**config.mk**
```make
export PLATFORM = ihp-sg13g2
export DESIGN_NAME = stack_txn_queue
export DESIGN_NICKNAME = d
export VERILOG_FILES = /design/src/rtl/stack_cache_pkg.sv /design/src/rtl/stack_txn_fifo.sv /design/src/rtl/stack_txn_queue.sv
export SDC_FILE = /design/constraint.sdc
export NUM_CORES = 1
export LEC_CHECK = 0
export BUFFER_PORTS_ARGS = -buffer_cell sg13g2_buf_2
export CELL_PAD_IN_SITES_DETAIL_PLACEMENT = 1
export CELL_PAD_IN_SITES_GLOBAL_PLACEMENT = 2
export CORE_UTILIZATION = 30
export CTS_CLUSTER_SIZE = 6
export DETAILED_ROUTE_END_ITERATION = 8
export HOLD_SLACK_MARGIN = 0.08
export PLACE_DENSITY = 0.6
export SLEW_MARGIN = 0
export SYNTH_ARGS = -nofsm -noshare
export SYNTH_HDL_FRONTEND = slang
export SYNTH_HIERARCHICAL = 1
export SYNTH_SLANG_ARGS = --single-unit
```
**constraint.sdc**
```tcl
create_clock -name clk -period 3.66 [get_ports clk]
set_input_delay 0.549 -clock clk [delete_from_list [all_inputs] [get_ports clk]]
set_output_delay 0.549 -clock clk [all_outputs]
set_load 0.01 [all_outputs]
```
**src/rtl/stack_cache_pkg.sv**
```systemverilog
// Shared types and default sizing for the stack cache transaction queue.
// The optional rollback feature is enabled by STACK_TXN_ROLLBACK_EN.
package stack_cache_pkg;

  localparam int NUM_TAGS_D     = 16;
  localparam int ADDR_W_D       = 16;
  localparam int DATA_W_D       = 64;
  localparam int RD_DEPTH_D     = 4;
  localparam int WR_DEPTH_D     = 4;
  localparam int MAX_INFLIGHT_D = 4;
  localparam int TAG_W_D        = $clog2(NUM_TAGS_D);

  typedef logic [TAG_W_D-1:0] tag_t;

  typedef struct packed {
    logic [ADDR_W_D-1:0] addr;
    tag_t                tag;
  } rd_entry_t;

  typedef struct packed {
    logic [ADDR_W_D-1:0] addr;
    logic [DATA_W_D-1:0] data;
    tag_t                tag;
  } wr_entry_t;

endpackage

```
**src/rtl/stack_txn_fifo.sv**
```systemverilog
// Small register FIFO; the head entry is read straight from storage so it
// stays stable while the consumer stalls. Flush empties it in one cycle.
module stack_txn_fifo #(
  parameter int W     = 8,
  parameter int DEPTH = 4
) (
  input  logic         clk,
  input  logic         sync_rst,
  input  logic         clk_en,
  input  logic         flush,
  input  logic         push,
  input  logic [W-1:0] din,
  input  logic         pop,
  output logic [W-1:0] dout,
  output logic         empty,
  output logic         full
);

  localparam int PW = (DEPTH > 1) ? $clog2(DEPTH) : 1;
  localparam int CW = $clog2(DEPTH + 1);

  logic [W-1:0]  mem [DEPTH];
  logic [PW-1:0] rptr;
  logic [PW-1:0] wptr;
  logic [CW-1:0] cnt;
  logic          do_push;
  logic          do_pop;

  function automatic logic [PW-1:0] inc(input logic [PW-1:0] p);
    return (p == PW'(DEPTH - 1)) ? '0 : p + 1'b1;
  endfunction

  assign empty   = (cnt == '0);
  assign full    = (cnt == CW'(DEPTH));
  assign do_push = clk_en && push && !full && !flush;
  assign do_pop  = clk_en && pop && !empty && !flush;
  assign dout    = mem[rptr];

  always_ff @(posedge clk) begin
    if (!sync_rst) begin
      rptr <= '0;
      wptr <= '0;
      cnt  <= '0;
    end else if (clk_en) begin
      if (flush) begin
        rptr <= '0;
        wptr <= '0;
        cnt  <= '0;
      end else begin
        if (do_push) wptr <= inc(wptr);
        if (do_pop)  rptr <= inc(rptr);
        cnt <= cnt + CW'(do_push) - CW'(do_pop);
      end
    end
  end

  always_ff @(posedge clk) begin
    if (do_push) mem[wptr] <= din;
  end

endmodule

```
**src/rtl/stack_txn_queue.sv**
```systemverilog
// Tag allocator plus fill/writeback issue queues for the stack cache.
// Optional rollback port and flush logic: define STACK_TXN_ROLLBACK_EN.
module stack_txn_queue
  import stack_cache_pkg::*;
#(
  parameter int NUM_TAGS     = NUM_TAGS_D,
  parameter int ADDR_W       = ADDR_W_D,
  parameter int DATA_W       = DATA_W_D,
  parameter int RD_DEPTH     = RD_DEPTH_D,
  parameter int WR_DEPTH     = WR_DEPTH_D,
  parameter int MAX_INFLIGHT = MAX_INFLIGHT_D
) (
  input  logic                          clk,
  input  logic                          sync_rst,
  input  logic                          clk_en,
`ifdef STACK_TXN_ROLLBACK_EN
  input  logic                          rollback_valid,
`endif
  input  logic                          alloc_valid,
  input  logic                          alloc_is_wr,
  input  logic [ADDR_W-1:0]             alloc_addr,
  input  logic [DATA_W-1:0]             alloc_data,
  output logic                          alloc_ready,
  output logic [$clog2(NUM_TAGS)-1:0]   alloc_tag,
  input  logic                          dirty_valid,
  input  logic [$clog2(NUM_TAGS)-1:0]   dirty_tag,
  output logic                          rd_valid,
  input  logic                          rd_ready,
  output logic [ADDR_W-1:0]             rd_addr,
  output logic [$clog2(NUM_TAGS)-1:0]   rd_tag,
  input  logic                          rd_resp_valid,
  input  logic [$clog2(NUM_TAGS)-1:0]   rd_resp_tag,
  output logic                          wr_valid,
  input  logic                          wr_ready,
  output logic [ADDR_W-1:0]             wr_addr,
  output logic [DATA_W-1:0]             wr_data,
  output logic [$clog2(NUM_TAGS)-1:0]   wr_tag,
  input  logic                          wr_ack_valid,
  input  logic [$clog2(NUM_TAGS)-1:0]   wr_ack_tag,
  output logic                          stack_dirty,
  output logic                          stack_to_be_read,
  output logic                          stack_to_be_written,
  output logic [$clog2(MAX_INFLIGHT):0] inflight_cnt
);

  localparam int TW = $clog2(NUM_TAGS);
  localparam int IW = $clog2(MAX_INFLIGHT) + 1;
  localparam int RW = ADDR_W + TW;
  localparam int WW = ADDR_W + DATA_W + TW;

  logic [NUM_TAGS-1:0] dirty, tbr, tbw, free;
  logic [NUM_TAGS-1:0] dirty_n, tbr_n, tbw_n;
  logic [TW-1:0]       ptr, pick, idx;
  logic                found;
  logic                rd_full, rd_empty, wr_full, wr_empty;
  logic [RW-1:0]       rd_head;
  logic [WW-1:0]       wr_head;
  logic                rb_req, rb;
  logic                fill_fire, wb_fire, alloc_fire;
  logic                rd_fire, resp_ok, ack, dirty_set;

`ifdef STACK_TXN_ROLLBACK_EN
  logic [NUM_TAGS-1:0] queued, queued_n;
  assign rb_req = rollback_valid;
`else
  assign rb_req = 1'b0;
`endif
  assign rb = clk_en && rb_req;

  assign free = ~(tbr | tbw);

  // First free tag at or after the rotating pointer.
  always_comb begin
    found = 1'b0;
    pick  = ptr;
    idx   = ptr;
    for (int i = 0; i < NUM_TAGS; i++) begin
      idx = ptr + TW'(i);
      if (!found && free[idx]) begin
        found = 1'b1;
        pick  = idx;
      end
    end
  end

  assign alloc_tag   = pick;
  assign alloc_ready = found && !rb_req &&
                       !(alloc_is_wr ? wr_full : rd_full);

  assign alloc_fire = clk_en && alloc_valid && alloc_ready;
  assign fill_fire  = alloc_fire && !alloc_is_wr;
  assign wb_fire    = alloc_fire && alloc_is_wr;
  assign rd_valid   = !rd_empty && (inflight_cnt < IW'(MAX_INFLIGHT));
  assign wr_valid   = !wr_empty;
  assign rd_fire    = clk_en && rd_valid && rd_ready;
  assign resp_ok    = clk_en && rd_resp_valid && (inflight_cnt != '0);
  assign ack        = clk_en && wr_ack_valid;
  assign dirty_set  = clk_en && dirty_valid;

`ifdef STACK_TXN_ROLLBACK_EN
  always_comb begin
    queued_n = queued;
    if (rd_fire)   queued_n[rd_tag] = 1'b0;
    if (fill_fire) queued_n[pick]   = 1'b1;
  end
`endif

  // Clears before sets, so a same-cycle dirty mark beats a write ack.
  always_comb begin
    tbr_n   = tbr;
    tbw_n   = tbw;
    dirty_n = dirty;
    if (resp_ok) tbr_n[rd_resp_tag] = 1'b0;
`ifdef STACK_TXN_ROLLBACK_EN
    if (rb) tbr_n = tbr_n & ~queued_n;
`endif
    if (fill_fire) tbr_n[pick] = 1'b1;
    if (ack) begin
      tbw_n[wr_ack_tag]   = 1'b0;
      dirty_n[wr_ack_tag] = 1'b0;
    end
    if (wb_fire)   tbw_n[pick]        = 1'b1;
    if (dirty_set) dirty_n[dirty_tag] = 1'b1;
  end

  always_ff @(posedge clk) begin
    if (!sync_rst) begin
      dirty        <= '0;
      tbr          <= '0;
      tbw          <= '0;
      ptr          <= '0;
      inflight_cnt <= '0;
`ifdef STACK_TXN_ROLLBACK_EN
      queued       <= '0;
`endif
    end else if (clk_en) begin
      dirty <= dirty_n;
      tbr   <= tbr_n;
      tbw   <= tbw_n;
      if (alloc_fire) ptr <= pick + 1'b1;
      if (rd_fire && !resp_ok)      inflight_cnt <= inflight_cnt + 1'b1;
      else if (!rd_fire && resp_ok) inflight_cnt <= inflight_cnt - 1'b1;
`ifdef STACK_TXN_ROLLBACK_EN
      queued <= rb ? '0 : queued_n;
`endif
    end
  end

  stack_txn_fifo #(.W(RW), .DEPTH(RD_DEPTH)) u_rd_fifo (
    .clk     (clk),
    .sync_rst(sync_rst),
    .clk_en  (clk_en),
    .flush   (rb),
    .push    (fill_fire),
    .din     ({alloc_addr, pick}),
    .pop     (rd_fire),
    .dout    (rd_head),
    .empty   (rd_empty),
    .full    (rd_full)
  );

  stack_txn_fifo #(.W(WW), .DEPTH(WR_DEPTH)) u_wr_fifo (
    .clk     (clk),
    .sync_rst(sync_rst),
    .clk_en  (clk_en),
    .flush   (1'b0),
    .push    (wb_fire),
    .din     ({alloc_addr, alloc_data, pick}),
    .pop     (wr_valid && wr_ready),
    .dout    (wr_head),
    .empty   (wr_empty),
    .full    (wr_full)
  );

  assign rd_addr = rd_head[RW-1:TW];
  assign rd_tag  = rd_head[TW-1:0];
  assign wr_addr = wr_head[WW-1 -: ADDR_W];
  assign wr_data = wr_head[TW +: DATA_W];
  assign wr_tag  = wr_head[TW-1:0];

  assign stack_dirty         = |dirty;
  assign stack_to_be_read    = |tbr;
  assign stack_to_be_written = |tbw;

endmodule
```
==> results.md, run 1 <==
* Status: finished, violations left
* Failing checks: fanout limit
* Fin. Hold Viols at 0
* CTS Hold Buffers Added at 0
* Setup CP Type: reg2out
* # nets final at 3,029
* Endpoint, Worst Hold: dirty[1]
* R2R Setup Slk at about 0.42 ns
* R2R Path End: u_wr_fifo/mem[3][40]
* Total gr overflow at 0
* Residual DRC at 0
* Critical path capture point type: output port
* CTS tree: done
* Worst Reg-to-Reg Cells at 17
* Gr usage total at 0.0771
* Xor/xnor share of the synthesized area at 0.00580
* Synth Warn # at 5
* Highest clock rate at 0.294 GHz
* Post-synthesis mux area share at 0.293
* DP HPWL at about 89 mm
* Crit-path cells: buf_1 > buf_1 > xnor2_1 > mux2_1 > nand3_1 > nand4_1 > buf_2 > or3_1 > nor2_1 > and3_1 > a21o_1 > nand2_2 > buf_2
* Max-fanout violation count at 1
* Reg-to-reg startpoint: tbw[15]
* Largest family of logic cells by synthesized area: multiplexers
* Vias in the first global route at 20,600
* CP delay by family, top: simple AND/OR/NAND/NOR gates
* Setup violators final at 0
* Worst Path Required at between 3 and 4 ns
* Worst-margin pin slew at 0.492 ns
* Top_reg_cell synth: dfrbpq_1
* CORE AREA at 0.156 mm2
* Worst Skew at 0.0244 ns
* Startpoint types: flop
* Total wire length at 113 mm
* IO Pins at 219
* Largest buffer count on any clock path at 3
* Min cycle time layout at 3.40 ns
* Simple logic cell fraction of the synthesized area at 0.0954
* Initial Utilization at 0.304
* Hold Crit Start: dirty[1]
* Hold path depth at 2
* Total CTS buffers at just under 100
* RePlAce Congestion at 0.504
* P_leak at 6310 nW
* Final Util at 0.371
* CP bufs+invs at 4
* VDD IR-drop max at between 0.009 and 0.01 V
* Final Max Tran Viols at 0
* Setup tns final at 0 ns
* First-pass GRT wire length at 166 mm
* Post-synthesis compound-gate area fraction at 0.0458
* Initial DRC Count at 815
* Largest area contributor in the netlist: dfrbpq_1
* Unique masters post-synth at 41
* Clock Sinks at 489
* Sequential area share after synthesis at 0.504
* Largest cells by area after synthesis: dfrbpq_1 50%, mux2_1 17%, mux4_1 12%
* Area grow syn2layout at 21.9%
* DR vias at around 18,000
* Reg clk slew, reported paths at about 0.020 ns
* Arrival @ worst endpoint at ~2.9 ns
* Row count at around 100
* Final ANT Viol Nets at 0
* Setup crit start: ptr[2]
* Avg WL per Cell at 38.4 um
* Die Span Y at 433 um
* Die Wd at 433 um
* Initial antenna violation count at 0
* Period utilization at 0.928
* Largest net degree at the start of global routing at 17
* Clock Latency Late Sink at between 0.3 and 0.4 ns
* Slowest-stage cell, CP: dfrbpq_1
* CTS HTree Levels at 4
* TAP cells at 0
* Drt via density at 6.21
* RSZ-0062 raised after global routing: false
* Relative max-transition margin at 0.804
* # port buffers at 218
* Number of inserted diodes at 0
* Share of cells above drive strength 1 at 0.143
* Area share of the largest cell type after synthesis at 0.504
* Critical Path Fanout Max at 7
* Clk Tree Root Cell: buf_16
* Max-cap violations at 0
* Mean post-synth cell area at around 23 um2
* Register Area at 0.0240 mm2
* Die Area at 0.188 mm2
* Drt pass-1 iters at 4
* Fillers at 10,300
* Pwr/cell area at 268 mW/mm2
* Post-Synthesis Cells at 2,025
* Largest stage delay on the critical path at 0.27 ns
* Syn Std Cell Area at 0.0476 mm2
* Multi-input gate area at 0.0209 mm2
* Worst hold path type: reg2reg
* Synthesized flop and latch total at 489
cell type report:
type                       count  share of cell area
clock buffer                 113              0.0884
clock inverter                 2            0.000219
inverter                      32             0.00319
multi-input combinational   1325               0.361
sequential                   489               0.413
tie                          498              0.0623
timing repair buffer         482              0.0717
stage by stage:
step           power [mW]  area [um2]  std cells  setup slack, ns  hold WS [ns]
2_1_floorplan        8.62       51200       2519            0.944         0.282
3_3_place_gp         9.18       52500       2795            0.193         0.295
3_5_place_dp         9.20       52500       2795            0.187         0.297
4_1_cts              15.7       57800       2924           0.0237         0.283
5_1_grt              16.0       58000       2941          0.00210         0.297
6_report             15.6       58000       2941            0.262         0.306
metal layers:
metal	track usage	routed length (um)	part of all wire
Metal2	0.183	59700	0.53
Metal3	0.129	51800	0.46
Metal4	0.000355	1300	0.011
Metal5	0	15	0.00013
cells by family (layout without fill, tap and decap cells):
kind of cell / count (synthesis) / in the layout
muxes: 602 / 602
DFF: 489 / 489
and+or+nand+nor: 490 / 490
other: 4 / 498
xor gates and xnor gates: 19 / 19
buffers and inverters: 207 / 629
AOI/OAI and AO/OA: 214 / 214
power breakdown:
| group | total (mW) | internal [mW] | switching (mW) |
|---|---|---|---|
| Combinational | 1.43 | 0.722 | 0.703 |
| Clock | 6.40 | 4.47 | 1.93 |
| Sequential | 7.73 | 7.63 | 0.104 |
worst max-delay path by stage:
| stage | to | cells past startpoint | slack [ns] |
|---|---|---|---|
| final | alloc_tag[1] | 13 | 0.26 |
| after global placement | alloc_tag[1] | 12 | 0.19 |
| after global routing | alloc_tag[1] | 13 | 0.002 |
| after CTS | alloc_tag[3] | 14 | 0.02 |
| after detailed placement | u_rd_fifo/mem[0][1] | 14 | 0.19 |
| after floorplan | u_wr_fifo/mem[1][74] | 20 | 0.94 |
timing repair:
item	CTS	global route
resized for setup	6	19
setup endpoints to repair	4	18
hold endpoints to repair	0	0
setup buffers	14	17
pin swaps	9	7
worst reg2reg max path: cells and delay by family, from the launching register on:
family | cells | stage delay, ns
buffers and inverters | 5 | 0.86
AOI/OAI and AO/OA | 2 | 0.24
muxes | 2 | 0.45
DFF | 1 | 0.22
and+or+nand+nor | 8 | 1.32
state kept, by name, summed over array words and instances (netlist names), named ones only:
name            flops
inflight_cnt        3
u_rd_fifo/cnt       3
u_wr_fifo/cnt       3
u_rd_fifo/mem      80
tbr                16
u_rd_fifo/wptr      2
u_wr_fifo/rptr      2
u_wr_fifo/mem     336
u_wr_fifo/wptr      2
dirty              16
u_rd_fifo/rptr      2
tbw                16
ptr                 4
cell usage after synthesis (2+ instances only):
| master | n |
|---|---|
| dfrbpq_1 | 489 |
| mux2_1 | 452 |
| mux4_1 | 150 |
| nor2_1 | 84 |
| nand2_1 | 77 |
| nand3_1 | 75 |
| buf_1 | 74 |
| a21oi_1 | 66 |
| o21ai_1 | 65 |
| a22oi_1 | 49 |
| nand4_1 | 45 |
| buf_2 | 39 |
| nor3_1 | 35 |
| nand2b_1 | 31 |
| buf_4 | 30 |
| inv_1 | 28 |
| or2_1 | 28 |
| and2_1 | 21 |
| nand3b_1 | 21 |
| buf_16 | 19 |
| a21o_1 | 18 |
| nor4_1 | 16 |
| xnor2_1 | 16 |
| nor2b_1 | 15 |
| a221oi_1 | 13 |
| buf_8 | 13 |
| and3_1 | 11 |
| and4_1 | 11 |
| or4_1 | 11 |
| inv_2 | 4 |
| a21oi_2 | 3 |
| tiehi | 3 |
| xor2_1 | 3 |
| nor2_2 | 2 |
| or3_1 | 2 |
cells in the final DEF, fill, tap and decap left out, drive strengths merged, types with 28 or more instances in the layout:
cell / n
a22oi: 49
mux2: 452
buf: 595
nor2: 86
nand2b: 31
inv: 34
nor3: 36
mux4: 150
or2: 28
tiehi: 489
o21ai: 65
nand4: 45
nand2: 78
a21oi: 69
nand3: 75
dfrbpq: 489
No activity file was read; power rests on OpenSTA's default activity.
==> run 2, diff against run 1 <==
--- a/config.mk
+++ b/config.mk
@@ -5,14 +5,14 @@
 export SDC_FILE = /design/constraint.sdc
 export NUM_CORES = 1
 export LEC_CHECK = 0
-export BUFFER_PORTS_ARGS = -buffer_cell sg13g2_buf_2
 export CELL_PAD_IN_SITES_DETAIL_PLACEMENT = 1
 export CELL_PAD_IN_SITES_GLOBAL_PLACEMENT = 2
 export CORE_UTILIZATION = 30
 export CTS_CLUSTER_SIZE = 6
 export DETAILED_ROUTE_END_ITERATION = 8
+export DONT_BUFFER_PORTS = 1
 export HOLD_SLACK_MARGIN = 0.08
-export PLACE_DENSITY = 0.6
+export PLACE_DENSITY = 0.58
 export SLEW_MARGIN = 0
 export SYNTH_ARGS = -nofsm -noshare
 export SYNTH_HDL_FRONTEND = slang
==> run 2 against run 1 <==
Effect of this change: the run still ends with fanout limit unresolved; worst setup slack worse by 0.0074 ns; total power is 1.5% lower; hold slack hardly changed; critical endpoint unchanged; largest power group unchanged; highest routed layer is now Metal4.
==> results.md, run 2 (synthesized netlist as in run 1, its figures left out) <==
* Largest regs: u_wr_fifo/mem x336, u_rd_fifo/mem x80
* WL Metal3 at 52.5 mm (+1.4%)
* Biggest register: u_wr_fifo/mem
* Setup crit start: ptr[0]
* Largest stage delay on the critical path at 0.27 ns (about the same)
* DP HPWL at 87.9 mm (-1.1%)
* Worst-margin pin slew at 0.493 ns (+0.00126 ns)
* Fin worst setup slack at 0.255 ns (-0.00740 ns)
* Max-cap violations at 0 (unchanged)
* Total gr overflow at 0 (unchanged)
* Crit path depth at 15 (+2)
* Slowest-stage cell, CP: and4_2
* P_leak at 6420 nW (+1.8%)
* Final Max Tran Viols at 0 (unchanged)
* CORE AREA at 0.156 mm2 (unchanged)
* Row count at 104 (unchanged)
* Largest buffer count on any clock path at 3 (unchanged)
* Number of inserted diodes at 0 (unchanged)
* Total CTS buffers at 99 (unchanged)
* Initial DRC Count at 805 (-1.2%)
* Worst hold slack at 0.306 ns (-0.000261 ns)
* Initial Utilization at 0.304 (unchanged)
* Pwr/cell area at 273 mW/mm2 (+1.6%)
* Max-fanout violation count at 1 (unchanged)
* Relative max-transition margin at 0.803 (about the same)
* Metal2 wire length at 59.0 mm (-1.2%)
* Pre-CTS setup slack at 0.0351 ns (-0.152 ns)
* Worst hold path type: reg2reg
* Setup violators final at 0 (unchanged)
* Die Area at 0.188 mm2 (unchanged)
* Gr usage total at 0.0767 (-0.000415)
* RePlAce Congestion at 0.497 (-1.3%)
* Top cell by count, worst path: buf_2
* Drt via density at 6.49 (+4.5%)
* TAP cells at 0 (unchanged)
* Metal4 WL post-DR at 1.21 mm (-6.9%)
* CP delay by family, top: buffers and inverters
* Drt pass-1 iters at 4 (unchanged)
* Worst Reg-to-Reg Cells at 14 (-3)
* Total wire length at 113 mm (about the same)
* Die Span Y at 433 um (unchanged)
* Avg WL per Cell at 41.3 um (+7.5%)
* # port buffers at 0 (-100%)
* Critical Path Fanout Max at 8 (+1)
* Setup CP Type: reg2out
* Residual DRC at 0 (unchanged)
* Fillers at 10,300 (-0.17%)
* Largest net degree at the start of global routing at 32 (+15)
* Share of cells above drive strength 1 at 0.0812 (-0.0623)
* Clock Sinks at 489 (unchanged)
* Worst Skew at 0.0185 ns (-0.00587 ns)
* Failing checks: fanout limit
* Clk Tree Root Cell: buf_16
* # nets final at 2,821 (-6.9%)
* Max reg flops at 336 (unchanged)
* Startpoint types: flop
* Min cycle time layout at 3.41 ns (+0.00740 ns)
* Highest-count cells in the layout ignoring fill and taps: 489 x dfrbpq_1, 489 x tiehi, 452 x mux2_1, 187 x buf_1, 150 x mux4_1
* Status: finished, violations left
* Initial antenna violation count at 0 (unchanged)
* Highest clock rate at 0.294 GHz (-0.22%)
* Worst Path Required at 3.11 ns (about the same)
* R2R Setup Slk at 0.43 ns (about the same)
* Fin. Hold Viols at 0 (unchanged)
* Final ANT Viol Nets at 0 (unchanged)
* Area grow syn2layout at 18.2%
* Die Wd at 433 um (unchanged)
* Vias in the first global route at 19,600 (-4.7%)
* IO Pins at 219 (unchanged)
* CTS HTree Levels at 4 (unchanged)
* VDD IR-drop max at 0.00333 V (-64%)
* DR vias at 17,700 (-2.9%)
* Reg-to-reg startpoint: tbr[13]
* First-pass GRT wire length at 163 mm (-1.8%)
* Final Util at 0.359 (-0.0113)
* Crit-path cells: buf_2 > buf_2 > buf_2 > buf_2 > mux2_1 > a22oi_1 > nand4_1 > buf_2 > nor4_2 > and4_2 > buf_2 > nand3_1 > a21o_2 > nand2_1 > buf_2
* Arrival @ worst endpoint at 2.86 ns (about the same)
* Critical path capture point type: output port
* Hold Crit Start: dirty[5]
* Endpoint, Worst Hold: dirty[5]
* Hold path depth at 2 (unchanged)
* Reg clk slew, reported paths at 0.03 ns (about the same)
* CP bufs+invs at 7 (+3)
* R2R Path End: u_rd_fifo/mem[1][13]
* Period utilization at 0.930 (+0.00202)
* CTS tree: done
* Clock Latency Late Sink at 0.35 ns (about the same)
-- run 2: cell types whose count changed in the layout (fill, tap and decap cells not counted), moves of 2 or more --
cell and delta:
buf_1 -10, nor2_1 +3, nor2b_2 +2, buf_8 +10, nor2_2 -3, nand2_2 -2
nand2_1 +2, buf_2 -201, buf_4 -7, inv_2 +2, nor2b_1 -2
-- run 2: metrics by stage --
step / total power [mW] / setup TNS (ns) / instances / instance area, um2
CTS: 15.4 / -0.0543 / 2705 / 56000
finish: 15.3 / 0 / 2733 / 56200
detailed placement: 8.95 / 0 / 2583 / 50800
global placement: 8.94 / 0 / 2583 / 50800
global route: 15.8 / -0.00912 / 2733 / 56200
floorplan: 8.62 / 0 / 2519 / 51200
-- run 2: worst max path at each step --
| stage | to | slack, ns |
|---|---|---|
| 4_1_cts | alloc_tag[1] | -0.03 |
| 6_report | alloc_tag[1] | 0.25 |
| 3_5_place_dp | u_wr_fifo/mem[1][17] | 0.04 |
| 5_1_grt | alloc_tag[2] | -0.009 |
| 2_1_floorplan | u_wr_fifo/mem[1][74] | 0.94 |
| 3_3_place_gp | u_wr_fifo/mem[1][17] | 0.03 |
-- run 2: metal layers --
layer / GRT usage / vias up / share of wire
Metal5: 0 / - / 0
Metal4: 0 / 0 / 0.011
Metal3: 0.129 / 188 / 0.47
Metal2: 0.183 / 8531 / 0.52
Metal1: - / 9012 / -
-- run 2: final cells by class --
cell class / instances / area [um2] / share of cell area
Clock buffer: 113 / 5130 / 0.0912
Inverter: 32 / 183 / 0.00326
Tie cell: 498 / 3610 / 0.0643
Timing Repair Buffer: 274 / 2400 / 0.0426
Clock inverter: 2 / 12.7 / 0.000226
Sequential cell: 489 / 24000 / 0.426
Multi-Input combinational cell: 1325 / 20900 / 0.372
-- run 2: worst reg2reg max path, stage by stage, from the launching register on --
cell	delay [ns]
dfrbpq_1	0.21
nor2_1	0.40
mux4_1	0.41
mux4_1	0.35
or4_1	0.17
nor2_1	0.07
a21oi_2	0.10
buf_1	0.17
nand2b_1	0.11
inv_1	0.06
nand3b_1	0.11
a21oi_2	0.13
nand3b_1	0.43
buf_2	0.23
mux2_1	0.15
-- run 2: power by group --
group,switching [mW],internal (mW)
sequential,0.104,7.63
clock,1.95,4.47
combinational,0.607,0.564
total,2.66,12.7
-- run 2: what timing repair did --
| item | 4_1_cts | 5_1_grt |
|---|---|---|
| hold buffers | 0 | 0 |
| gates resized for setup | 3 | 13 |
| pin swaps | 5 | 13 |
| setup endpoints to repair | 20 | 10 |
| setup buffers | 7 | 28 |
==> run 3, diff against run 2 <==
--- a/config.mk
+++ b/config.mk
@@ -7,6 +7,7 @@
 export LEC_CHECK = 0
 export CELL_PAD_IN_SITES_DETAIL_PLACEMENT = 1
 export CELL_PAD_IN_SITES_GLOBAL_PLACEMENT = 2
+export CORE_MARGIN = 17
 export CORE_UTILIZATION = 30
 export CTS_CLUSTER_SIZE = 6
 export DETAILED_ROUTE_END_ITERATION = 8
==> run 3 against run 2 <==
Effect of this change: the flow still finishes with violations (fanout limit); die area fell by 0.46%; register-to-register slack got worse by 0.04 ns; clock-buffer cell count is the same; critical path depth decreased by 2; first-iteration DRC count is 0.37% lower; routed wire length decreased by 0.64%; largest cell class unchanged; largest power group unchanged.
==> results.md, run 3 (synthesized netlist as in run 1, its figures left out) <==
* Arrival @ worst endpoint at 2.75 ns (-0.11 ns)
* Inst Count DP at 2,567 (-0.62%)
* Worst Skew at 0.0379 ns (+0.0194 ns)
* CTS HTree Levels at 4 (unchanged)
* Sw frac at 0.173 (-0.000685)
* # port buffers at 0 (unchanged)
* Highest-count cells in the layout ignoring fill and taps: 489 x tiehi, 488 x dfrbpq_1, 452 x mux2_1, 187 x buf_1, 150 x mux4_1
* Largest buffer count on any clock path at 3 (unchanged)
* Commonest non-fill, non-tap cell in the layout: tiehi
* Max reg flops at 336 (unchanged)
* Final Max Tran Viols at 0 (unchanged)
* Max-fanout violation count at 1 (unchanged)
* CORE AREA at 0.156 mm2 (unchanged)
* Register Area at 0.0240 mm2 (about the same)
* VDD IR-drop max at 0.00768 V (+130%)
* Clock Latency Late Sink at 0.36 ns (about the same)
* Fin worst setup slack at 0.365 ns (+0.110 ns)
* Final cell count without fillers at 2,731 (-0.073%)
* Pre-CTS setup slack at 0.0248 ns (-0.0103 ns)
* Comb pwr share at 0.077 (about the same)
* Row count at 104 (unchanged)
* CTS Hold Buffers Added at 0 (unchanged)
* Area grow syn2layout at 18.1% (about the same)
* Largest net degree at the start of global routing at 32 (unchanged)
* Largest stage delay on the critical path at 0.25 ns (-0.02 ns)
* DP HPWL at 86.7 mm (-1.4%)
* Total wire length at 112 mm (-0.64%)
* Period utilization at 0.900 (-0.0302)
* Drt via density at 6.48 (about the same)
* Relative max-transition margin at 0.812 (+0.00844)
* Placed cell area at 0.0505 mm2 (-0.50%)
* Gr usage total at 0.0766 (-0.000108)
* Setup violators final at 0 (unchanged)
* Worst hold slack at 0.289 ns (-0.0169 ns)
* Vias in the first global route at 19,600 (-0.12%)
* Total CTS buffers at 99 (unchanged)
* Worst Path Required at 3.11 ns (about the same)
* Die Wd at 432 um (-0.23%)
* Internal at 12.7 mW (about the same)
* Final Util at 0.359 (about the same)
* Clk Tree Root Cell: buf_16
* P_leak at 6430 nW (+0.14%)
* Initial Utilization at 0.304 (unchanged)
* First-pass GRT wire length at 163 mm (-0.15%)
* Total gr overflow at 0 (unchanged)
* TAP cells at 0 (unchanged)
* Setup tns final at 0 ns (unchanged)
* Initial DRC Count at 802 (-0.37%)
* Slowest-stage cell, CP: buf_2
* CTS tree: done
* Die Span Y at 432 um (-0.23%)
* Initial antenna violation count at 1 (+1)
* Drt pass-1 iters at 4 (unchanged)
* Critical path capture point type: output port
* Final ANT Viol Nets at 0 (unchanged)
* Failing checks: fanout limit
* DR vias at 17,700 (-0.15%)
* Flop pwr share at 0.505 (about the same)
* Largest regs: u_wr_fifo/mem x336, u_rd_fifo/mem x80
* # nets final at 2,819 (-0.071%)
* CP bufs+invs at 5 (-2)
* Number of inserted diodes at 0 (unchanged)
* Pwr/cell area at 273 mW/mm2 (about the same)
* Multi-input gate area at 0.0210 mm2 (about the same)
* Share of cells above drive strength 1 at 0.0831 (+0.00189)
* Fin. Hold Viols at 0 (unchanged)
* Crit-path cells: inv_1 > buf_2 > mux4_1 > a22oi_1 > nand3_1 > nor4_2 > buf_1 > nand4_1 > o21ai_1 > o21ai_1 > buf_2 > a21oi_2 > inv_4
* Avg WL per Cell at 41.0 um (-0.57%)
* Max-cap violations at 0 (unchanged)
* RePlAce Congestion at 0.490 (-1.3%)
* Clock Sinks at 489 (unchanged)
* Worst-margin pin slew at 0.472 ns (-0.0212 ns)
* P_sw at 2.65 mW (-0.44%)
* Status: finished, violations left
* Min cycle time layout at 3.30 ns (-0.110 ns)
* Critical Path Fanout Max at 8 (unchanged)
* Die Area at 0.187 mm2 (-0.46%)
* IO Pins at 219 (unchanged)
* Design Power at 15.3 mW (about the same)
* Biggest register: u_wr_fifo/mem
* CP delay by family, top: buffers and inverters
* Fillers at 10,300 (-0.12%)
* Setup CP Type: reg2out
* Reg clk slew, reported paths at 0.03 ns (about the same)
* Clock network power share at 0.419 (about the same)
* Highest clock rate at 0.303 GHz (+3.3%)
* Residual DRC at 0 (unchanged)
* Worst hold path type: in2reg
* Fin area at 0.0562 mm2 (about the same)
* Startpoint types: flop
[run 3: cell types whose count changed in the layout (fill, tap and decap cells not counted), moves of 3 or more]
| cell | change |
|---|---|
| buf_4 | +11 |
| buf_8 | -7 |
| buf_2 | -6 |
| nor2_1 | -3 |
| nor2_2 | +3 |
[run 3: worst reg2reg max path: cells and delay by family (launching register included)]
family          cells  stage delay [ns]
simple gates        7             0.89
compound gates      3             0.37
buf+inv            10             1.29
mux                 1             0.19
xor+xnor            1             0.15
flops               1             0.24
[run 3: routing by layer]
layer   wire (um)  vias to the layer above  global-route usage
Metal5         14                        -                   0
Metal4       1160                        2            0.000311
Metal3      52000                      209               0.131
Metal2      58800                     8494               0.180
Metal1          -                     8999                   -
[run 3: area by class of cell]
class,instances,area share
clock buffers,113,0.0912
clock inverters,2,0.000226
inverters,32,0.00346
multi-input cells,1325,0.373
flip-flops and latches,489,0.426
tie cells,498,0.0643
repair buffers,272,0.0416
[run 3: what timing repair did]
item,in CTS,in global routing
endpoints found under the setup margin,10,276
endpoints found under the hold margin,0,0
pin swaps,3,17
setup buffers,9,41
gates cloned,0,0
gates resized for setup,3,34
[run 3: power by group through the flow]
stage,Sequential [mW],Combinational (mW),Clock [mW]
floorplan,7.75,0.875,0
global placement,7.78,1.15,0
detailed placement,7.79,1.15,0
CTS,7.74,1.17,6.50
global route,7.75,1.29,6.74
finish,7.73,1.17,6.42
[run 3: final timing paths]
path              startpoint                  end  slack, ns  cells past startpoint
hold / removal      sync_rst               ptr[0]       0.29                      1
hold reg to reg     dirty[5]             dirty[5]       0.31                      2
setup / recovery      ptr[3]         alloc_tag[3]       0.36                     13
setup reg to reg      ptr[0]  u_rd_fifo/mem[2][1]       0.39                     22
